`config.mk`:
```
export PLATFORM = ihp-sg13g2
export DESIGN_NAME = div4_seq_flat
export DESIGN_NICKNAME = d
export VERILOG_FILES = /design/src/rtl/div4_seq_pkg.sv /design/src/rtl/div4_seq_if.sv /design/src/rtl/div4_seq_sub.sv /design/src/rtl/div4_seq.sv /design/src/flat_wrapper.sv
export SDC_FILE = /design/constraint.sdc
export NUM_CORES = 1
export LEC_CHECK = 0
export BUFFER_PORTS_ARGS = -buffer_cell sg13g2_buf_2
export CORE_MARGIN = 20
export CORE_UTILIZATION = 45
export CTS_CLUSTER_SIZE = 4
export DETAILED_ROUTE_END_ITERATION = 10
export GPL_TIMING_DRIVEN = 0
export PLACE_DENSITY = 0.73
export SYNTH_ARGS = -nofsm -noshare
export SYNTH_HDL_FRONTEND = slang
export SYNTH_SLANG_ARGS = --single-unit
```
`constraint.sdc`:
```
create_clock -name clk -period 1.7 [get_ports clk]
set_clock_uncertainty 0.2 [all_clocks]
set_input_delay 0.51 -clock clk [delete_from_list [all_inputs] [get_ports clk]]
set_output_delay 0.51 -clock clk [all_outputs]
set_load 0.05 [all_outputs]
```
`src/rtl/div4_seq_pkg.sv`:
```
// Shared definitions for the 4-bit sequential restoring divider:
// state encodings, operand geometry and the divide-by-zero quotient.
package div_defs;

    localparam int WIDTH = 4;
    localparam int ITER  = 4;
    localparam logic [WIDTH-1:0] DBZ_QUOTIENT = 4'hF;

    typedef enum logic [1:0] {
        IDLE = 2'd0,
        RUN  = 2'd1,
        DONE = 2'd2
    } state_t;

endpackage

```
`src/rtl/div4_seq_if.sv`:
```
// Start/busy/done handshake and result bus between a controller (master)
// and the divider (slave).
interface div4_seq_if;
    import div_defs::*;

    logic             start;
    logic [WIDTH-1:0] dividend;
    logic [WIDTH-1:0] divisor;
    logic             busy;
    logic             done;
    logic [WIDTH-1:0] quotient;
    logic [WIDTH-1:0] remainder;
    logic             div_by_zero;

    modport master (
        output start, dividend, divisor,
        input  busy, done, quotient, remainder, div_by_zero
    );

    modport slave (
        input  start, dividend, divisor,
        output busy, done, quotient, remainder, div_by_zero
    );

endinterface

```
`src/rtl/div4_seq_sub.sv`:
```
// The team's 4-bit combinational subtractor: sum = val0 - val1 (mod 16),
// carry = 1 when the subtraction borrows (val0 < val1).
module Sub (
    input  logic [3:0] val0,
    input  logic [3:0] val1,
    output logic [3:0] sum,
    output logic       carry
);

    logic [4:0] wide_diff;

    assign wide_diff = {1'b0, val0} - {1'b0, val1};
    assign sum       = wide_diff[3:0];
    assign carry     = wide_diff[4];

endmodule

```
`src/rtl/div4_seq.sv`:
```
// Sequential 4-bit unsigned restoring divider: one quotient bit per cycle
// through the shared Sub subtractor, results registered on entry to DONE.
module div4_seq
    import div_defs::*;
#(
    parameter int WIDTH = div_defs::WIDTH,
    parameter int ITER  = div_defs::ITER
) (
    input  logic         clk,
    input  logic         rst_n,
    div4_seq_if.slave    bus
);

    state_t           state_q, state_d;
    logic [WIDTH-1:0] r_q, r_d;
    logic [WIDTH-1:0] q_q, q_d;
    logic [WIDTH-1:0] d_q, d_d;
    logic [1:0]       cnt_q, cnt_d;
    logic [WIDTH-1:0] quo_q, quo_d;
    logic [WIDTH-1:0] rem_q, rem_d;
    logic             dbz_q, dbz_d;

    logic [WIDTH-1:0] shifted;
    logic [WIDTH-1:0] diff;
    logic             borrow;
    logic             qbit;
    logic [WIDTH-1:0] next_r;
    logic [WIDTH-1:0] next_q;

    // The bit shifted out of R means the true partial value is >= 16 > D,
    // so the subtract must succeed regardless of the 4-bit borrow.
    assign shifted = {r_q[WIDTH-2:0], q_q[WIDTH-1]};
    assign qbit    = r_q[WIDTH-1] | ~borrow;
    assign next_r  = qbit ? diff : shifted;
    assign next_q  = {q_q[WIDTH-2:0], qbit};

    Sub u_sub (
        .val0  (shifted),
        .val1  (d_q),
        .sum   (diff),
        .carry (borrow)
    );

    always_ff @(posedge clk or negedge rst_n) begin
        if (!rst_n) begin
            state_q <= IDLE;
            r_q     <= '0;
            q_q     <= '0;
            d_q     <= '0;
            cnt_q   <= '0;
            quo_q   <= '0;
            rem_q   <= '0;
            dbz_q   <= 1'b0;
        end else begin
            state_q <= state_d;
            r_q     <= r_d;
            q_q     <= q_d;
            d_q     <= d_d;
            cnt_q   <= cnt_d;
            quo_q   <= quo_d;
            rem_q   <= rem_d;
            dbz_q   <= dbz_d;
        end
    end

    always_comb begin
        state_d = state_q;
        r_d     = r_q;
        q_d     = q_q;
        d_d     = d_q;
        cnt_d   = cnt_q;
        quo_d   = quo_q;
        rem_d   = rem_q;
        dbz_d   = dbz_q;

        case (state_q)
            IDLE: begin
                if (bus.start) begin
                    if (bus.divisor == '0) begin
                        state_d = DONE;
                        quo_d   = DBZ_QUOTIENT;
                        rem_d   = bus.dividend;
                        dbz_d   = 1'b1;
                    end else begin
                        state_d = RUN;
                        r_d     = '0;
                        q_d     = bus.dividend;
                        d_d     = bus.divisor;
                        cnt_d   = '0;
                    end
                end
            end
            RUN: begin
                r_d   = next_r;
                q_d   = next_q;
                cnt_d = cnt_q + 2'd1;
                if (cnt_q == 2'(ITER - 1)) begin
                    state_d = DONE;
                    quo_d   = next_q;
                    rem_d   = next_r;
                    dbz_d   = 1'b0;
                end
            end
            DONE: state_d = IDLE;
            default: state_d = IDLE;
        endcase
    end

    assign bus.busy        = (state_q == RUN);
    assign bus.done        = (state_q == DONE);
    assign bus.quotient    = quo_q;
    assign bus.remainder   = rem_q;
    assign bus.div_by_zero = dbz_q;

endmodule

```
`src/flat_wrapper.sv`:
```
// flat-port wrapper written by rule: the top's interface ports become plain ports
module div4_seq_flat import div_defs::*;
#(
    parameter int WIDTH = div_defs::WIDTH,
    parameter int ITER  = div_defs::ITER
)
  (clk, rst_n, bus_start, bus_dividend, bus_divisor, bus_busy, bus_done, bus_quotient, bus_remainder, bus_div_by_zero);
  div4_seq_if bus_i ();
  input  logic clk;
  input  logic rst_n;
  input wire logic [$bits(bus_i.start)-1:0] bus_start;
  input wire logic [$bits(bus_i.dividend)-1:0] bus_dividend;
  input wire logic [$bits(bus_i.divisor)-1:0] bus_divisor;
  output wire logic [$bits(bus_i.busy)-1:0] bus_busy;
  output wire logic [$bits(bus_i.done)-1:0] bus_done;
  output wire logic [$bits(bus_i.quotient)-1:0] bus_quotient;
  output wire logic [$bits(bus_i.remainder)-1:0] bus_remainder;
  output wire logic [$bits(bus_i.div_by_zero)-1:0] bus_div_by_zero;
  assign bus_i.start = bus_start;
  assign bus_i.dividend = bus_dividend;
  assign bus_i.divisor = bus_divisor;
  assign bus_busy = bus_i.busy;
  assign bus_done = bus_i.done;
  assign bus_quotient = bus_i.quotient;
  assign bus_remainder = bus_i.remainder;
  assign bus_div_by_zero = bus_i.div_by_zero;
  div4_seq #(.WIDTH(WIDTH), .ITER(ITER)) u_core (.clk(clk), .rst_n(rst_n), .bus(bus_i));
endmodule
```
==> Yosys cells after proc, flatten, opt, wreduce, memory -nomap -nowiden <==
Cells that the tools add are included.
{ "word_totals": {"input_bits": 11, "reg_bits": 25} }
{ "classes": {"eq_ne": 7, "bitwise_logic": 3, "addsub": 2, "n_mux": 26, "reduce_logical": 7} }
{ "ops": {"columns": ["op", "count"], "rows": [
  ["$mux 4", 11],
  ["$pmux 4 s2", 4],
  ["$mux 2", 5],
  ["$pmux 2 s2", 2],
  ["$reduce_and 3->1", 2],
  ["$sub 4x4->5", 1],
  ["$eq 2x2->1 const B", 2],
  ["$logic_not 4->1", 1],
  ["$ne 2x1->1 const B", 2],
  ["$ne 2x2->1 const B", 2],
  ["$reduce_and 4->1", 1],
  ["$mux 1", 3],
  ["$add 2x1->2 const B", 1],
  ["$eq 2x1->1 const B", 1],
  ["$logic_not 2->1", 1],
  ["$not 1->1", 2],
  ["$pmux 1 s2", 1],
  ["$reduce_and 2->1", 1],
  ["$reduce_bool 2->1", 1],
  ["$or 1x1->1", 1]
]} }

==> Longest topological paths before layout <==
Gate-level depths: netlist (run 1).
{ "logic_depth": {"word_depth": 6, "depth_mapped": 7} }

==> By module <==
Synthesis (run 1) repeated with hierarchy kept, for this count alone.
{ "hier_totals": {"hier_cells": 119, "hier_area_um2": 2354.9} }
{ "by_module_without_submodules": {"columns": ["module", "area_per_inst_um2", "cells_each", "instances"], "rows": [
  ["div4_seq", 2117.2, 96, 1],
  ["Sub", 237.6, 23, 1]
]} }

==> Worst setup path before layout (run 1) <==
OpenSTA, ideal clock, no wires.
{ "synth_path": {"kind": "input port to flip-flop", "start": "input bus_divisor[2]", "end": "register u_core.rem_q[3] (netlist: u_core.bus.remainder[3])", "setup_time_ns": 0.127, "setup_slack_ns": 0.204, "t_arrival_ns": 1.168, "t_required_ns": 1.373, "path_stages": 5, "path_cell_list": "nor4_2 -> nand3_1 -> or2_1 -> a221oi_1 -> a22oi_1"} }
{ "synth_between": {"elab_chain_len": 3} }
{ "synth_lines": {"columns": ["item", "line", "source"], "rows": [
  ["from (decl)", "flat_wrapper.sv:13", "input wire logic [$bits(bus_i.divisor)-1:0] bus_divisor;"],
  ["$logic_not 4->1", "div4_seq.sv:79", "if (bus.divisor == '0) begin"],
  ["$ne 2x1->1 (no line)", null, null],
  ["$reduce_and 4->1 (no line)", null, null],
  ["to (signal assigned)", "div4_seq.sv:61", "rem_q <= rem_d;"],
  ["to (decl)", "div4_seq.sv:20", "logic [WIDTH-1:0] rem_q, rem_d;"]
]} }
Every way passes these cells.
A chain may end at the register's enable or synchronous reset.

==> Final worst setup path (run 1) <==
{ "layout_path": {"start": "register u_core.state_q[1]", "end": "output bus_busy"} }
{ "layout_between": {"elab_chain_len": 1} }
{ "layout_lines": {"columns": ["item", "line", "source"], "rows": [
  ["from (decl)", "div4_seq.sv:14", "state_t state_q, state_d;"],
  ["from (signal assigned)", "div4_seq.sv:55", "state_q <= state_d;"],
  ["$eq 2x1->1", "div4_seq.sv:109", "assign bus.busy = (state_q == RUN);"],
  ["to (decl)", "flat_wrapper.sv:14", "output wire logic [$bits(bus_i.busy)-1:0] bus_busy;"]
]} }
Every way passes these cells.

==> summary.md, run 1 <==
| Metric | Value |
|---|---|
| DRT Wirelength | `4.80 mm` |
| Die width | `114 um` |
| Initial antenna violation count | `0` |
| TNS Setup | `0 ps` |
| Nets | `209` |
| Setup Crit Path Kind | `reg2out` |
| Register area share after synthesis | `0.493` |
| Critical Path RT | `990 ps` |
| Largest delay share family, worst path | `buffers and inverters` |
| Post-synth cell types | `29` |
| Pins over their fanout limit | `0` |
| Rel. slew slack | `0.827` |
| GP Congestion | `0.488` |
| WP data arrival | `910 ps` |
| CORE AREA | `5030 um2` |
| Routed length per instance | `24.1 um` |
| Cells after Synth | `160` |
| Worst setup margin | `83.2 ps` |
| Worst min-delay path class | `reg2reg` |
| Yosys warning count | `1` |
| Vias in the first global route | `1255` |
| Clk sinks | `25` |
| Internal Power | `0.00173 W` |
| RSZ-0062 raised after global routing | `no` |
| Cell count of the worst reg-to-reg path | `8` |
| Status | `finished, final reports clean` |
| Min-delay src | `u_core.bus.quotient[0]$_DFFE_PN0P_` |
| Htree depth | `2` |
| CTS tree | `done` |
| Total iterations of the first detailed-routing run | `4` |
| Reg power frac | `0.474` |
| TritonCTS Buffers | `5` |
| Placed instance area | `2730 um2` |
| Fin area | `2850 um2` |
| Transition time of the tightest slew-check pin | `433 ps` |
| Standard-cell rows | `18` |
| HPWL after DPL | `3.81 mm` |
| Combinational Power Share | `0.437` |
| Clock buffer depth | `2` |
| Detail Route Antenna Nets | `0` |
| Mean post-synth cell area | `15.5 um2` |
| Die Footprint | `13100 um2` |
| R2R Setup Slk | `110 ps` |
| Maximum clock frequency | `618 MHz` |
| Critical-path top delay cell | `dfrbpq_1` |
| CTS clock-pin slew for the worst setup and hold paths | `50 ps` |
| RR Startpoint | `u_core.r_q[0]$_DFFE_PN0P_` |
| Clock latency on the worst-skew pair | `190 ps` |
| CP max FO | `8` |
| Port Buffers | `21` |
| Worst hold path cell count | `2` |
| Critical Path Sink Type | `output port` |
| Global-route wire length before repair | `7.71 mm` |
| CP dominant cell by count | `buf_4` |
| Die Ht | `114 um` |
| Crit path buffers/inverters | `4` |
| Util after Layout | `0.567` |
| Worst slack at placement | `-39.4 ps` |
| Initial core utilization | `0.494` |
| Synthesized Nets | `171` |
| Final hold vios | `0` |
| Max-slew violations | `0` |
| Final hold slack | `88.7 ps` |
| # DRC | `0` |
| Worst vdd rail ir drop | `0.00608 V` |
| Final worst path period share | `0.951` |
| Area grow syn2layout | `14.8%` |
| IO Pins | `22` |
| CP Launch Type | `flop` |
| Final setup vio count | `0` |
| Max-Cap Viols | `0` |
| Ant. Diodes | `0` |
| Seq cells post-synth | `25` |
| Grt total ovfl | `0` |
| Total Routing Usage GR | `0.0541` |
| Pleak | `148 nW` |
| Synthesized area | `2480 um2` |
| Tap cells | `0` |
| Hold Buf Count CTS | `0` |
| CTS root buffer | `buf_4` |
| Initial DRC Count | `94` |
| Clock power share | `0.089` |
| Net switching power | `0.000979 W` |
| Worst hold endpoint | `u_core.bus.quotient[0]$_DFFE_PN0P_` |
| Sw Ratio | `0.362` |
| CP peak stage delay | `180 ps` |
| Ys flop type | `dfrbpq_1` |
| Routed vias | `1259` |
| PD cells | `949 nW/um2` |
| Via-to-Cell Ratio | `6.33` |
| Largest net degree at the start of global routing | `9` |
| CP cell instances | `buf_4 -> buf_2 -> nand2b_2 -> inv_2 -> buf_4` |
| Fin crit period | `1620 ps` |
| Crit path from | `u_core.state_q[1]$_DFFE_PN0P_` |
| Worst flop-to-flop path endpoint | `u_core.r_q[3]$_DFFE_PN0P_` |
| Fraction of layout cells with a size suffix above 1 | `0.191` |
## cell type report
cell class / instances / area (um2)
multi-input cells: 109 / 1090
clock inverters: 3 / 16.3
fillers: 295 / 2180
inverters: 22 / 123
flip-flops and latches: 25 / 1220
clock buffers: 5 / 72.6
plain buffers: 4 / 52.6
repair buffers: 31 / 272
## state kept, by name, indices dropped and copies added (netlist names)
register and count:
u_core.bus.quotient 4, u_core.bus.div_by_zero 1, u_core.bus.remainder 4, u_core.cnt_q 2, u_core.d_q 4, u_core.q_q 4, u_core.r_q 4, u_core.state_q 2
## stage by stage
stage          cells  power, W
6_report         199   0.00271
4_1_cts          197   0.00271
5_1_grt          199   0.00287
2_1_floorplan    160   0.00212
3_5_place_dp     188   0.00244
3_3_place_gp     181   0.00237
## Yosys cell counts, types with 5 or more instances
cell | n | share of area
a21oi_1 | 8 | 0.029
a22oi_1 | 9 | 0.039
dfrbpq_1 | 25 | 0.49
inv_1 | 21 | 0.046
nand2_1 | 19 | 0.056
nand2b_1 | 5 | 0.018
nor2_1 | 6 | 0.018
o21ai_1 | 23 | 0.084
## what timing repair did
action                                  CTS  global route
pin swaps                                 0             1
resized for setup                         2             3
setup buffers                             1             2
endpoints found under the setup margin    1             6
## layer usage
metal   up-vias  wire [um]  GRT usage  part of all wire
Metal5        -          0          0                 0
Metal4        0        300    0.00413             0.063
Metal3       42       1940     0.0821              0.40
Metal2      574       2550      0.138              0.53
Metal1      643          -          -                 -
## worst max-delay path by stage
| stage | to | cells past startpoint | slack, ps |
|---|---|---|---|
| floorplan | u_core.bus.remainder[3]$_DFFE_PN0P_ | 5 | 200 |
| global placement | u_core.bus.remainder[0]$_DFFE_PN0P_ | 7 | -40 |
| detailed placement | u_core.bus.remainder[0]$_DFFE_PN0P_ | 7 | -40 |
| CTS | bus_busy | 5 | 10 |
| global route | bus_busy | 5 | 10 |
| finish | bus_busy | 5 | 80 |
## kinds of logic after synthesis
logic type	synth area share
multiplexers	0.0373
AO/OA/AOI/OAI	0.196
AND/OR/NAND/NOR	0.191
XOR/XNOR	0.0117
flip-flops	0.493
buffers and inverters	0.0701
## worst reg2reg max path, stage delays in order, from the launching register on
cell and delay [ps]:
dfrbpq_1 190, buf_8 80, buf_1 140, and2_1 130, o21ai_1 70, a221oi_1 250, mux2_2 240, o21ai_1 100
nand2_1 70
## cells in the final DEF (no fill, tap or decap), drive strengths merged
cell	instances
nand3b	1
nor3	4
buf	40
dfrbpq	25
and2	4
and3	1
nand2	19
mux2	5
a21oi	9
a21o	4
a22oi	9
or2	2
nor4	2
nand3	4
o21ai	23
inv	25
nand2b	6
nor2b	5
xnor2	2
a221oi	3
nor2	6
## power by group through the flow
stage | clock [W] | sequential, W | combinational (W)
finish | 0.000242 | 0.00128 | 0.00118
global route | 0.000267 | 0.00130 | 0.00130
CTS | 0.000251 | 0.00128 | 0.00118
detailed placement | 0 | 0.00129 | 0.00115
global placement | 0 | 0.00128 | 0.00109
floorplan | 0 | 0.00140 | 0.000717
Note: power is estimated with default switching activity, not from simulation.
==> inputs of run 2 (changes only) <==
Settings changed: CAP_MARGIN set to 0, PLACE_DENSITY 0.73 to 0.76.
==> summary.md, run 2 (synthesized netlist as in run 1, its figures left out) <==
| Metric | Value |
|---|---|
| Status | `finished, final reports clean` |
| Critical Path Sink Type | `output port` |
| Final Total Pwr | `0.00273 W` |
| Clock buffer depth | `2` |
| Die Footprint | `13100 um2` |
| Filler instances | `291` |
| Transition time of the tightest slew-check pin | `409 ps` |
| CTS tree | `done` |
| Initial DRC Count | `88` |
| Final worst path period share | `0.949` |
| Routed length per instance | `24.8 um` |
| IO Pins | `22` |
| Detail Route Antenna Nets | `0` |
| Nets | `207` |
| Final hold vios | `0` |
| PD cells | `959 nW/um2` |
| Grt total ovfl | `0` |
| Via-to-Cell Ratio | `6.48` |
| Most frequent cells in the layout | `dfrbpq_1, inv_1, o21ai_1, buf_2, nand2_1` |
| Largest delay share family, worst path | `buffers and inverters` |
| Total Routing Usage GR | `0.0557` |
| Worst hold path cell count | `2` |
| Port Buffers | `21` |
| CP max FO | `8` |
| CP cell instances | `buf_4 -> buf_2 -> nand2b_2 -> inv_2 -> buf_8` |
| Ant. Diodes | `0` |
| Cell count of the worst reg-to-reg path | `8` |
| Placed instance area | `2730 um2` |
| Metal3 routed WL | `1.94 mm` |
| CTS root buffer | `buf_4` |
| Routed vias | `1276` |
| WP data arrival | `900 ps` |
| Die width | `114 um` |
| Worst flop-to-flop path endpoint | `u_core.r_q[3]$_DFFE_PN0P_` |
| Hold Buf Count CTS | `0` |
| Global-route wire length before repair | `7.70 mm` |
| HPWL after DPL | `3.85 mm` |
| Vias in the first global route | `1212` |
| Worst vdd rail ir drop | `0.00637 V` |
| TritonCTS Buffers | `5` |
| DR top layer | `Metal4` |
| Clock latency on the worst-skew pair | `200 ps` |
| CORE AREA | `5030 um2` |
| Min-delay src | `u_core.bus.quotient[1]$_DFFE_PN0P_` |
| GP Congestion | `0.497` |
| Setup Crit Path Kind | `reg2out` |
| RR Startpoint | `u_core.r_q[0]$_DFFE_PN0P_` |
| CP Launch Type | `flop` |
| Metal2 wire length | `2.68 mm` |
| Initial antenna violation count | `0` |
| Most common cell after layout, fill and taps aside | `dfrbpq_1` |
| Critical Path RT | `990 ps` |
| Die Ht | `114 um` |
| Initial core utilization | `0.494` |
| Pleak | `150 nW` |
| Critical-path top delay cell | `dfrbpq_1` |
| Clk sinks | `25` |
| Fraction of layout cells with a size suffix above 1 | `0.193` |
| Fin area | `2850 um2` |
| CTS clock-pin slew for the worst setup and hold paths | `50 ps` |
| # DRC | `0` |
| Area grow syn2layout | `14.6%` |
| Final setup vio count | `0` |
| Max-Cap Viols | `0` |
| CP peak stage delay | `180 ps` |
| Standard-cell rows | `18` |
| Largest net degree at the start of global routing | `9` |
| Maximum clock frequency | `620 MHz` |
| Max-slew violations | `0` |
| Worst hold endpoint | `u_core.bus.quotient[1]$_DFFE_PN0P_` |
| DRT Wirelength | `4.89 mm` |
| Tap cells | `0` |
| Total iterations of the first detailed-routing run | `4` |
| Crit path buffers/inverters | `4` |
| Pins over their fanout limit | `0` |
| Htree depth | `2` |
| R2R Setup Slk | `130 ps` |
| DR WL Metal4 | `272 um` |
| Worst min-delay path class | `reg2reg` |
| RSZ-0062 raised after global routing | `no` |
| Fin crit period | `1610 ps` |
| Rel. slew slack | `0.837` |
run 2: cell types whose count changed in the layout (fill, tap and decap cells not counted):
cell and delta:
buf_1 -2, buf_8 +1, buf_4 -1
run 2: worst max path at each step:
| stage | from | end | cells after the start |
|---|---|---|---|
| 4_1_cts | u_core.state_q[1]$_DFFE_PN0P_ | bus_busy | 5 |
| 5_1_grt | u_core.state_q[1]$_DFFE_PN0P_ | bus_busy | 5 |
| 3_5_place_dp | bus_divisor[2] | u_core.bus.remainder[0]$_DFFE_PN0P_ | 7 |
| 2_1_floorplan | bus_divisor[2] | u_core.bus.remainder[3]$_DFFE_PN0P_ | 5 |
| 6_report | u_core.state_q[1]$_DFFE_PN0P_ | bus_busy | 5 |
| 3_3_place_gp | bus_divisor[2] | u_core.bus.remainder[0]$_DFFE_PN0P_ | 7 |
run 2: area by class of cell:
| class | count | area [um2] | area share |
|---|---|---|---|
| Timing Repair Buffer | 29 | 267 | 0.0937 |
| Sequential cell | 25 | 1220 | 0.430 |
| Buffer | 4 | 52.6 | 0.0185 |
| Clock buffer | 5 | 72.6 | 0.0255 |
| Clock inverter | 3 | 16.3 | 0.00574 |
| Multi-Input combinational cell | 109 | 1090 | 0.383 |
| Inverter | 22 | 123 | 0.0433 |
run 2: per-stage QoR:
step / cells / worst slack [ps] / setup TNS, ps / util / hold WS, ps
after floorplan: 160 / 204 / 0 / - / 77.5
after global placement: 181 / -35.9 / -35.9 / 0.532 / 73.8
after detailed placement: 188 / -20.3 / -20.3 / 0.542 / 81.7
after CTS: 197 / 2.02 / 0 / 0.561 / 94.4
after global routing: 197 / 18.3 / 0 / 0.566 / 110
final: 197 / 86.1 / 0 / 0.566 / 92.1
run 2: routing by layer:
metal | up-vias | GRT usage
Metal1 | 639 | -
Metal2 | 575 | 0.151
Metal3 | 62 | 0.0781
Metal4 | 0 | 0.00300
Metal5 | - | 0
run 2: where the power goes:
group	switching [W]	total (W)	internal (W)
combinational	0.000733	0.00120	0.000470
sequential	0.000127	0.00128	0.00116
clock	0.000130	0.000244	0.000114
total	0.000989	0.00273	0.00174
run 2: timing repair:
item / CTS / global route
gates resized for setup: 1 / 5
setup buffers: 1 / 0
setup endpoints to repair: 1 / 4
run 2: tightest hold or removal path, delay by kind of cell, from the launching register on:
family	cells	cell delay, ps
buf+inv	1	40
flops	1	180
compound gates	1	40
